<file path="src/rtl/uart_pkg.sv">
// Shared UART definitions used by both the transmit and receive sides.
package uart_pkg;

    // Frame-level state encoding shared by the TX and RX state machines.
    typedef enum logic [2:0] {
        IDLE   = 3'd0,
        START  = 3'd1,
        DATA   = 3'd2,
        PARITY = 3'd3,
        STOP   = 3'd4
    } tx_state_t;

    // Parity-type selector values.
    localparam logic PAR_EVEN = 1'b0;
    localparam logic PAR_ODD  = 1'b1;

endpackage

</file>
<file path="src/rtl/parity_calc.sv">
// Combinational parity generator.
// Even parity is the XOR of all data bits; odd parity is its complement.
module parity_calc
    import uart_pkg::*;
#(
    parameter int WIDTH = 8
) (
    input  logic [WIDTH-1:0] data,
    input  logic             par_type,
    output logic             parity_bit
);

    // Fold the word down to one bit, then invert it for odd parity.
    always_comb begin
        parity_bit = (^data) ^ (par_type == PAR_ODD);
    end

endmodule

</file>
<file path="src/rtl/uart_tx.sv">
// UART transmitter: one bit per clk cycle.
// Frame: start (0), DATA_WIDTH data bits LSB first, optional parity, stop (1).
// The word and its parity configuration are captured only in IDLE, so
// input activity while a frame is in flight cannot disturb that frame.
module uart_tx
    import uart_pkg::*;
#(
    parameter int DATA_WIDTH = 8
) (
    input  logic                  clk,
    input  logic                  reset,
    input  logic [DATA_WIDTH-1:0] p_data_in,
    input  logic                  data_valid_in,
    input  logic                  par_en_in,
    input  logic                  par_type_in,
    output logic                  tx_out,
    output logic                  busy_out
);

    localparam int CNT_W = (DATA_WIDTH > 1) ? $clog2(DATA_WIDTH) : 1;
    localparam logic [CNT_W-1:0] LAST_BIT = CNT_W'(DATA_WIDTH - 1);

    tx_state_t             state;
    logic [CNT_W-1:0]      bit_cnt;
    logic [CNT_W-1:0]      next_cnt;
    logic [DATA_WIDTH-1:0] data_reg;
    logic                  par_en_reg;
    logic                  par_type_reg;
    logic                  parity_bit;

    // Parity is derived from the latched word only, never from the live inputs.
    parity_calc #(
        .WIDTH (DATA_WIDTH)
    ) u_parity (
        .data       (data_reg),
        .par_type   (par_type_reg),
        .parity_bit (parity_bit)
    );

    // Index of the data bit that goes out on the next cycle.
    always_comb begin
        next_cnt = bit_cnt + CNT_W'(1);
    end

    // Frame FSM with bit counter, data latch and registered line/busy outputs.
    always_ff @(posedge clk) begin
        if (reset) begin
            state        <= IDLE;
            bit_cnt      <= '0;
            data_reg     <= '0;
            par_en_reg   <= 1'b0;
            par_type_reg <= PAR_EVEN;
            tx_out       <= 1'b1;
            busy_out     <= 1'b0;
        end else begin
            case (state)
                IDLE: begin
                    tx_out   <= 1'b1;
                    busy_out <= 1'b0;
                    bit_cnt  <= '0;
                    if (data_valid_in) begin
                        data_reg     <= p_data_in;
                        par_en_reg   <= par_en_in;
                        par_type_reg <= par_type_in;
                        state        <= START;
                        tx_out       <= 1'b0;
                        busy_out     <= 1'b1;
                    end
                end

                START: begin
                    state   <= DATA;
                    bit_cnt <= '0;
                    tx_out  <= data_reg[0];
                end

                DATA: begin
                    if (bit_cnt == LAST_BIT) begin
                        bit_cnt <= '0;
                        if (par_en_reg) begin
                            state  <= PARITY;
                            tx_out <= parity_bit;
                        end else begin
                            state  <= STOP;
                            tx_out <= 1'b1;
                        end
                    end else begin
                        bit_cnt <= next_cnt;
                        tx_out  <= data_reg[next_cnt];
                    end
                end

                PARITY: begin
                    state  <= STOP;
                    tx_out <= 1'b1;
                end

                STOP: begin
                    state    <= IDLE;
                    tx_out   <= 1'b1;
                    busy_out <= 1'b0;
                end

                default: begin
                    state    <= IDLE;
                    bit_cnt  <= '0;
                    tx_out   <= 1'b1;
                    busy_out <= 1'b0;
                end
            endcase
        end
    end

endmodule

</file>
<file path="config.mk">
export PLATFORM = asap7
export DESIGN_NAME = uart_tx
export DESIGN_NICKNAME = d
export VERILOG_FILES = /design/src/rtl/uart_pkg.sv /design/src/rtl/parity_calc.sv /design/src/rtl/uart_tx.sv
export SDC_FILE = /design/constraint.sdc
export NUM_CORES = 1
export LEC_CHECK = 0
export BUFFER_PORTS_ARGS = -buffer_cell BUFx2_ASAP7_75t_R
export CORE_AREA = 1 1 6.3 6.5
export CORNER = BC
export DETAILED_ROUTE_END_ITERATION = 6
export DIE_AREA = 0 0 7.3 7.5
export PLACE_DENSITY = 0.73
export SLEW_MARGIN = 20
export SYNTH_ARGS = -nofsm -noshare
export SYNTH_HDL_FRONTEND = slang
export SYNTH_SLANG_ARGS = --single-unit
</file>
<file path="constraint.sdc">
# times in ps, capacitances in fF
create_clock -name clk -period 322 [get_ports clk]
set_clock_uncertainty 20 [all_clocks]
set_input_delay 16.1 -clock clk [delete_from_list [all_inputs] [get_ports clk]]
set_output_delay 16.1 -clock clk [all_outputs]
set_load 10 [all_outputs]
</file>
=== Word level (Yosys, flattened, before mapping) ===
Cells that the tools add are included.

* Flip-flop bits (word level): 18
* Input bits: 13
* Word-level logic and storage cells: 37

* Reductions and logical operators: 6
* Add/sub/neg operators: 1
* Mux-type cells: 14
* Eq/ne operators: 7
* Bitwise logic cells: 1
* Order comparisons: 1

{| class="wikitable"
|+ Operators by type and width
! cell !! count
|-
| two-way mux 3 bit || 4
|-
| case mux 3 bit (4 select lines) || 1
|-
| parity 8 bit || 1
|-
| == test 3 x 2 -> 1 bit (second input constant) || 2
|-
| == test 3 bit (second input constant) || 2
|-
| case mux 3 bit (2 select lines) || 1
|-
| two-way mux 1 bit || 5
|-
| less-than comparator 3 x 4 -> 1 bit (second input constant) || 1
|-
| != test 2 bit (second input constant) || 2
|-
| AND reduction 2 bit || 2
|-
| adder 3 x 1 -> 3 bit (second input constant) || 1
|-
| binary-select mux 1 bit (select 3 bit) || 1
|-
| == test 3 x 1 -> 1 bit (second input constant) || 1
|-
| logical NOT 3 bit || 1
|-
| case mux 1 bit (3 select lines) || 1
|-
| OR reduction 3 bit || 1
|-
| case mux 1 bit (2 select lines) || 1
|-
| OR reduction 2 bit || 1
|-
| bitwise XOR 1 bit || 1
|}

=== Depth between registers and ports, before layout ===
Gate-level depths: netlist (run 1).

* Depth after elaboration: 5
* Mapped depth: 6
* Depth with buffers taken out: 5

=== Hierarchy ===
A second synthesis (run 1) with hierarchy kept.

* Cell total of the unflattened synthesis: 123
* Area total of the unflattened synthesis: 15.542 µm²

{| class="wikitable"
|+ By module, submodules not included
! module !! area an instance (µm²) !! instances !! cells an instance
|-
| uart_tx || 14.216 || 1 || 115
|-
| parity_calc || 1.327 || 1 || 8
|}

=== Worst setup path before layout (run 1) ===
No wires, ideal clock.

* Kind: reg2reg
* From: reg bit_cnt[1]
* To: reg tx_out
* Path slack: 146.3 ps
* Period minus slack after synthesis: 175.7 ps
* Arrival: 140.5 ps
* Cell stages (with the launch flop): 7
* Required time: 286.8 ps
* Cells stage by stage: DFFHQNx1 > BUFx6f > NAND2x1 > OA211x2 > OA31x2 > AO21x1 > AND3x2

* Cells in the longest elaborated chain, start to end: 5
* Elaborated cells between the ends (all ways): 6

{| class="wikitable"
|+ RTL lines
! item !! line !! source
|-
| from (decl) || uart_tx.sv:24 || <nowiki>logic [CNT_W-1:0] bit_cnt;</nowiki>
|-
| from (signal assigned) || uart_tx.sv:88 || <nowiki>bit_cnt <= next_cnt;</nowiki>
|-
| adder 3 x 1 -> 3 bit || uart_tx.sv:42 || <nowiki>next_cnt = bit_cnt + CNT_W'(1);</nowiki>
|-
| binary-select mux 1 bit (select 3 bit) || uart_tx.sv:89 || <nowiki>tx_out <= data_reg[next_cnt];</nowiki>
|-
| two-way mux 1 bit (implied by the code) || uart_tx.sv:89 ||
|-
| two-way mux 1 bit * || uart_tx.sv:78 || <nowiki>if (bit_cnt == LAST_BIT) begin</nowiki>
|-
| case mux 1 bit (3 select lines) * || uart_tx.sv:56 || <nowiki>case (state)</nowiki>
|-
| to (signal assigned) || uart_tx.sv:74 || <nowiki>tx_out <= data_reg[0];</nowiki>
|-
| to (signal assigned) || uart_tx.sv:82 || <nowiki>tx_out <= parity_bit;</nowiki>
|-
| to (signal assigned) || uart_tx.sv:89 ||
|-
| to (decl) || uart_tx.sv:16 || <nowiki>output logic tx_out,</nowiki>
|}

Mark *: on every way between the ends. The rest lies on a longest branch, timed or not. The select of a mux whose other input is x is not followed.
A chain may end at the register's enable or synchronous reset.

=== Worst setup path after layout (run 1) ===
Same ends and word-level chain as after synthesis.

==> results of run 1 <==
## kinds of logic after synthesis
logic type,after synthesis,share of synthesized area (%)
AND/OR/NAND/NOR,36,23.9
AO/OA/AOI/OAI,30,23.1
flip-flops,18,36.3
buffers and inverters,18,7.55
XOR/XNOR,8,9.26
## synth_stat cells
cell / n / area share, %
DFFHQNx1_ASAP7_75t_R: 18 / 36
OA211x2_ASAP7_75t_R: 15 / 12
NAND2x1_ASAP7_75t_R: 14 / 8.5
INVx1_ASAP7_75t_R: 13 / 3.9
AO21x1_ASAP7_75t_R: 8 / 4.8
AND3x1_ASAP7_75t_R: 5 / 3.0
OA21x2_ASAP7_75t_R: 4 / 2.8
XNOR2x1_ASAP7_75t_R: 4 / 4.8
XNOR2x2_ASAP7_75t_R: 4 / 4.4
AND2x2_ASAP7_75t_R: 3 / 1.8
AND4x1_ASAP7_75t_R: 2 / 1.4
BUFx2_ASAP7_75t_R: 2 / 1.0
BUFx6f_ASAP7_75t_R: 2 / 2.0
NOR2x1_ASAP7_75t_R: 2 / 1.2
OR3x1_ASAP7_75t_R: 2 / 1.2
OR4x1_ASAP7_75t_R: 2 / 1.4
OR4x2_ASAP7_75t_R: 2 / 1.6
AND3x2_ASAP7_75t_R: 1 / 0.70
AND3x4_ASAP7_75t_R: 1 / 1.4
AOI21x1_ASAP7_75t_R: 1 / 0.81
BUFx3_ASAP7_75t_R: 1 / 0.60
NAND2x2_ASAP7_75t_R: 1 / 1.0
OA31x2_ASAP7_75t_R: 1 / 1.5
OAI22x1_ASAP7_75t_R: 1 / 1.0
OR2x2_ASAP7_75t_R: 1 / 0.60
## where the power goes
group / switching, uW / internal (uW)
combinational: 28.1 / 36.3
clock: 25.5 / 12.8
sequential: 7.80 / 92.9
total: 61.4 / 142
## routing by layer
layer  vias up  part of all wire (%)  wire length, um
M5           0                   2.5                6
M7           -                     0                0
M2         534                    38               91
M3          44                    50              120
M4          14                   8.4               20
M6           0                     0                0
M1         445                     -                -
## critical path, cell delays in order (launching register included)
cell and delay (ps):
DFFHQNx1_ASAP7_75t_R 68, NAND2x1_ASAP7_75t_R 16, OA211x2_ASAP7_75t_R 22, OA31x2_ASAP7_75t_R 19, AO21x1_ASAP7_75t_R 13, AND3x2_ASAP7_75t_R 19
## layout make-up
class | count | area share, %
inverter | 13 | 3.14
sequential | 18 | 29.0
tap | 40 | 6.44
multi-input combinational | 74 | 44.9
clock buffer | 3 | 1.21
timing repair buffer | 38 | 15.3
## how the worst max path moves through the flow
stage | from | end | slack [ps] | cells past startpoint
after floorplan | bit_cnt[1]$_SDFFE_PP0N_ | tx_out$_SDFF_PP1_ | 146 | 6
after global placement | bit_cnt[1]$_SDFFE_PP0N_ | tx_out$_SDFF_PP1_ | 138 | 5
after detailed placement | bit_cnt[1]$_SDFFE_PP0N_ | tx_out$_SDFF_PP1_ | 135 | 5
after CTS | bit_cnt[1]$_SDFFE_PP0N_ | tx_out$_SDFF_PP1_ | 137 | 5
after global routing | bit_cnt[1]$_SDFFE_PP0N_ | tx_out$_SDFF_PP1_ | 131 | 5
final | bit_cnt[1]$_SDFFE_PP0N_ | tx_out$_SDFF_PP1_ | 137 | 5
## metrics by stage
step	instances	total power, uW	hold slack [ps]
floorplan	110	156	-7.58
global placement	159	162	6.45
detailed placement	159	162	6.64
CTS	186	204	2.88
global route	186	209	3.51
finish	186	203	3.73
## repair_timing
item | in CTS | in global routing
hold endpoints to repair | 12 | 0
hold buffers | 24 | 0
gates resized for setup | 0 | 0
==> summary.md, run 1 <==
The library cells used most frequently in the layout, excluding fill and tap cells, are BUFx2_ASAP7_75t_R (41), DFFHQNx1_ASAP7_75t_R (18), OA211x2_ASAP7_75t_R (15). In this run the critical register-to-register path is captured at tx_out$_SDFF_PP1_. The DRC marker count from the first detailed-route iteration is 15. Setup repair after global routing left no endpoint under its margin.

Buffers placed on the I/O ports in this run total 14. For this run, global-route usage on M4 was measured as 2.61%. After layout, the worst setup slack is 137 ps. The analysis attributes to cell leakage a power of 0.0109 uW. TritonCTS built the clock tree.

Cells fill 64.0% of the core in the end. Once the floorplan was initialized, standard cells occupied 51.2% of the core. In this run the most critical hold path is launched from reset. The number of distinct library cells after synthesis was 25. The total DRC errors in the routed layout came out at 0. Maximum number of pins on one net before global-route repair: 17. STA classifies the critical path endpoint as a flop. Of the cells placed in the final design, the portion with a size suffix greater than 1 is 50.7%. The logs give 18.1 um2 for the post-route cell area and 328 ps for the required time at the endpoint of the critical path. Counting along the longest clock path gives a buffer depth of 2. The tools report the M3 layer usage reported by global route as 11.0%. After detailed routing, the total wire length is 239 um.

Synthesis produced a netlist with a net count of 123. Routability-driven placement finished with a final weighted congestion of 0.505. The area of the placeable core is 28.3 um2, and the average cell area after synthesis is 0.132 um2. The worst setup path is launched from a flop. Buffers inserted during clock tree synthesis total 3. The filler cells instantiated in the layout total 138. From left edge to right edge, the die measures 7.30 um. OpenSTA, run right after detailed placement, puts the worst setup slack at 135 ps.

Summing over every cut layer, the via total after detailed routing is 1037. The clock tree root driver cell was BUFx2_ASAP7_75t_R. Using the TritonRoute via totals, the vias-per-cell ratio works out to 5.58. The final critical-path required period was 185 ps. The worst setup path is of the flop to flop kind. Relative slew slack: 76.8%. The library cell used most frequently in the layout, excluding fill and tap cells, is BUFx2_ASAP7_75t_R. The area growth from synthesis to layout is 25.1%. The startpoint identified for the worst register-to-register timing path is bit_cnt[1]$_SDFFE_PP0N_.

The tools report the number of global-route vias before repair as 960. M2 is the most crowded layer. Capture endpoint of the worst hold path: state[0]$_SDFFE_PP0P_. The aggregate global routing overflow was 0. The run finished with clean final reports. Across every metal layer, demand over resource in global routing totals 5.77%. The register with the most flip-flops in the layout has 8 of them.

The cell area that synthesis handed to floorplanning was 14.5 um2. For the worst-skew pair, the clock arrives at the later sink with an insertion delay of 33 ps. Data on the critical path arrives at its endpoint at 191 ps. The repair_antennas step left the layout with diodes totalling 0. The multi-input logic area is 8.14 um2, and the sequential area share after synthesis is 36.3%. The number of stages on the worst hold path is 5.

The final number of max-transition violations is 0, and the number of warnings issued by yosys is 1. The worst-margin pin slew is 74.2 ps, and the total number of clock tree sinks is 18. Global routing consumed, on the M2 layer, 12.8% of the routing resources. The logs give 54.8 um2 for the die outline area and 2 for the number of search-and-repair iterations in the first detailed-routing pass. The first global-routing pass estimated 405 um of wire.

Setup violations remaining at the end of the flow were counted as 0. The reported max-cap violation count was 0; the area taken by flip-flops and latches was 5.25 um2. The synthesized instance count was 110; the upper clock frequency limit was 5400 MHz. The H-tree level count was 1; the average wire length per cell after detail routing was 1.28 um. Post-detailed-route count of antenna-violating nets: 0. Of all nets on the critical path, the largest fanout is 12. VDD sags by at most 5.22 mV. The kind of path behind the tightest hold check is input port to flop. The total negative slack was 0 ps; the areal power density over the cells was 11200 nW/um2. In the finished design, the share of the clock period the worst path needs comes to 57.5%. The standard cell area after detailed placement was 16.1 um2; the minimum setup slack among reg-to-reg paths was 137 ps. The number of hold violations in the final report came out at 0. After clock tree synthesis, the clock-pin slew on the worst setup and hold paths is 22 ps. The HPWL after detailed placement is 167 um. Pin placement for this block handled 15 I/O pins. The post-synthesis sequential element count is 18, and the path depth of the worst reg2reg path is 5. The run gives 161 as the final net count. The vertical die dimension is 7.50 um. After clock tree synthesis, the setup repair step added 0 buffers. The initialized floorplan defines 20 standard-cell rows.
Power figures use the tool's default switching activity.
==> run 2: changes to the inputs <==
==> constraint.sdc (replaced) <==
# times in ps, capacitances in fF
create_clock -name clk -period 180 [get_ports clk]
set_clock_uncertainty 20 [all_clocks]
set_input_delay 9 -clock clk [delete_from_list [all_inputs] [get_ports clk]]
set_output_delay 9 -clock clk [all_outputs]
set_load 10 [all_outputs]
==> summary.md, run 2 (synthesis results as in run 1) <==
The die outline area is 54.8 um2 (unchanged), and the path depth of the worst reg2reg path is 4 (was 5). For the final worst setup slack, the log shows 5.81 ps (was 137 ps). For the number of search-and-repair iterations in the first detailed-routing pass, the log shows 2 (unchanged). The final critical-path required period was 174 ps (was 185 ps). The kind of path behind the tightest hold check is input port to flop (unchanged). The H-tree level count came out at 1 (unchanged).

The standard cell with the maximum stage delay on the critical path was DFFHQNx2_ASAP7_75t_R (was DFFHQNx1_ASAP7_75t_R). The number of inserted diodes came out at 0 (unchanged). The startpoint class of the critical path is a flop (unchanged).

The number of top-level pins was 15 (unchanged); the critical path's largest stage delay was 58 ps (was 68 ps). The row count is 20 (unchanged). The post-route cell area is 20.0 um2 (was 18.1 um2). The run gives 0 (unchanged) as the number of hold violations in the final report.

The required time at the endpoint of the critical path is 189 ps (was 328 ps). Type of the worst setup path: flop to flop (unchanged). The run gives 1233 (was 960) as the number of global-route vias before repair. The clock tree root driver cell is BUFx2_ASAP7_75t_R (unchanged). The worst path arrival time was 184 ps (was 191 ps). The synthesis-to-layout area growth was 37.9% (was 25.1%).

Top fanout value on the critical path: 16 (was 12). The buffering stage count on the worst path with inverters included was 1 (was 0); the final net count was 182 (was 161). The worst-margin pin slew was 51.7 ps (was 74.2 ps). The run gives 18 (unchanged) as the total number of clock tree sinks. Average via count per standard cell: 5.88 (was 5.58). The run gives 3 (unchanged) as the number of buffers inserted during clock tree synthesis.

The reported max-cap violation count was 0 (unchanged); the number of stages on the worst hold path was 6 (was 5). For the total wirelength of the detailed-routed design, the log shows 311 um (was 239 um). The run gives 0 (unchanged) as the total DRC errors in the routed layout. The standard cell area after detailed placement is 17.0 um2 (was 16.1 um2). The register clock-pin slew on the reported worst setup and hold paths was 24 ps (was 22 ps); the areal power density over the cells was 20100 nW/um2 (was 11200 nW/um2).

The run gives 51.2% (unchanged) as the initial standard-cell utilization of the core. The post-place setup slack was 5.11 ps (was 135 ps); the average wire length per cell after detail routing was 1.50 um (was 1.28 um). The reported leakage power came out at 0.0126 uW (was 0.0109 uW).

The most common library cell in the layout ignoring fill and taps is BUFx2_ASAP7_75t_R (unchanged). The tools report the number of setup violations in the final report as 0 (unchanged). The maximum number of pins on one net before global-route repair came out at 17 (unchanged).

Clock latency on the worst-skew pair: 34 ps (was 33 ps). TritonCTS built the clock tree. CP cell instances: AND3x4 -> NAND2x2 -> OA211x2 -> BUFx2 (was NAND2x1 -> OA211x2 -> OA31x2 -> AO21x1 -> AND3x2). The category of the worst setup path capture point is a flop (unchanged). Flip-flop count of the largest register, all copies and words added: 8 (unchanged).

The relative slew slack is 83.8% (was 76.8%). The logs give 28.3 um2 (unchanged) for the area of the placeable core and 0 (unchanged) for the post-detailed-route count of antenna-violating nets. The wire length of the first global-routing pass is 524 um (was 405 um).

Routability congestion estimate from global placement: 0.515 (was 0.505). Setup repair after global routing left no endpoint under its margin. The overall die width was 7.30 um (unchanged); the post-DP HPWL was 177 um (was 167 um).

Family with the most delay on the worst path: flip-flops (unchanged). The run gives 7.55% (was 5.77%) as the overall global routing resource usage. The flow ran to the end, and the final reports show no timing, DRC or antenna violations. The logs give 2 (unchanged) for the maximum buffer depth of the clock tree and 0 (unchanged) for the final number of max-transition violations. Vertical die dimension: 7.50 um (unchanged). For the maximum VDD drop, the log shows 9.59 mV (was 5.22 mV).

For the aggregate global routing overflow, the log shows 0 (unchanged). The overall power is 401 uW (was 203 uW), and the total number of cells along the worst setup path is 4 (was 5). The count of port buffers added during placement came out at 14 (unchanged).

The core occupancy in the finished layout was 70.6% (was 64.0%); the total negative slack was 0 ps (unchanged). The final cycle utilization of the critical path is 96.8% (was 57.5%). For the upper clock frequency limit, the log shows 5740 MHz (was 5400 MHz).

The tools report the count of vias placed by the detailed router as 1222 (was 1037). Most frequent cells in the layout: BUFx2_ASAP7_75t_R (53), DFFHQNx1_ASAP7_75t_R (17), OA211x2_ASAP7_75t_R (15) (was BUFx2_ASAP7_75t_R (41), DFFHQNx1_ASAP7_75t_R (18), OA211x2_ASAP7_75t_R (15)). DRC marker count from the first detailed-route iteration: 13 (was 15). The fraction of layout instances using a drive strength above 1 was 57.7% (was 50.7%).
## run 2: cell types whose count changed in the layout (fill, tap and decap cells not counted), sizes merged
cell,change
BUF,+22
## run 2: routing by layer
layer  part of all wire (%)  routed length (um)  global-route usage (%)  up-vias
M7                        0                   0                       0        -
M6                        0                   0                       0        0
M5                      2.6                   8                    2.36        0
M4                      8.4                  26                    2.93       15
M3                       54                 168                    16.3       64
M2                       34                 107                    15.0      655
M1                        -                   -                       -      488
## run 2: per-stage QoR
step,instances,hold WS [ps]
4_1_cts,208,6.39
2_1_floorplan,110,-14.7
5_1_grt,208,6.98
3_3_place_gp,168,-0.951
3_5_place_dp,168,-0.809
6_report,208,7.42
## run 2: layout make-up
| class | count | area [um2] |
|---|---|---|
| flip-flops and latches | 18 | 5.26 |
| inverters | 13 | 0.569 |
| multi-input cells | 74 | 8.14 |
| clock buffers | 4 | 0.335 |
| repair buffers | 59 | 4.49 |
| fillers | 136 | 8.33 |
| well taps | 40 | 1.17 |
## run 2: path summary, 6_finish.rpt
path                          from                      end  slack (ps)
max          state[0]$_SDFFE_PP0P_  par_en_reg$_SDFFE_PP0P_           6
min                          reset    state[0]$_SDFFE_PP0P_           7
max reg2reg  state[0]$_SDFFE_PP0P_  par_en_reg$_SDFFE_PP0P_           6
min reg2reg  state[2]$_SDFFE_PP0P_    state[2]$_SDFFE_PP0P_          33
## run 2: report_power, final
group	leakage (uW)	switching [uW]	internal (uW)	total (uW)
clock	0.000217	51.0	36.0	87.0
sequential	0.00293	12.2	166	178
combinational	0.00950	58.3	76.7	135
total	0.0126	122	279	401
## run 2: tightest hold or removal path: stages
cell	delay [ps]
BUFx2_ASAP7_75t_R	10
BUFx2_ASAP7_75t_R	11
BUFx2_ASAP7_75t_R	12
BUFx2_ASAP7_75t_R	12
NOR2x1_ASAP7_75t_R	7
BUFx2_ASAP7_75t_R	12
## run 2: timing repair
item	CTS	global route
setup endpoints to repair	0	2
resized for setup	0	1
endpoints found under the hold margin	16	0
setup buffers	0	0
hold buffers	36	0
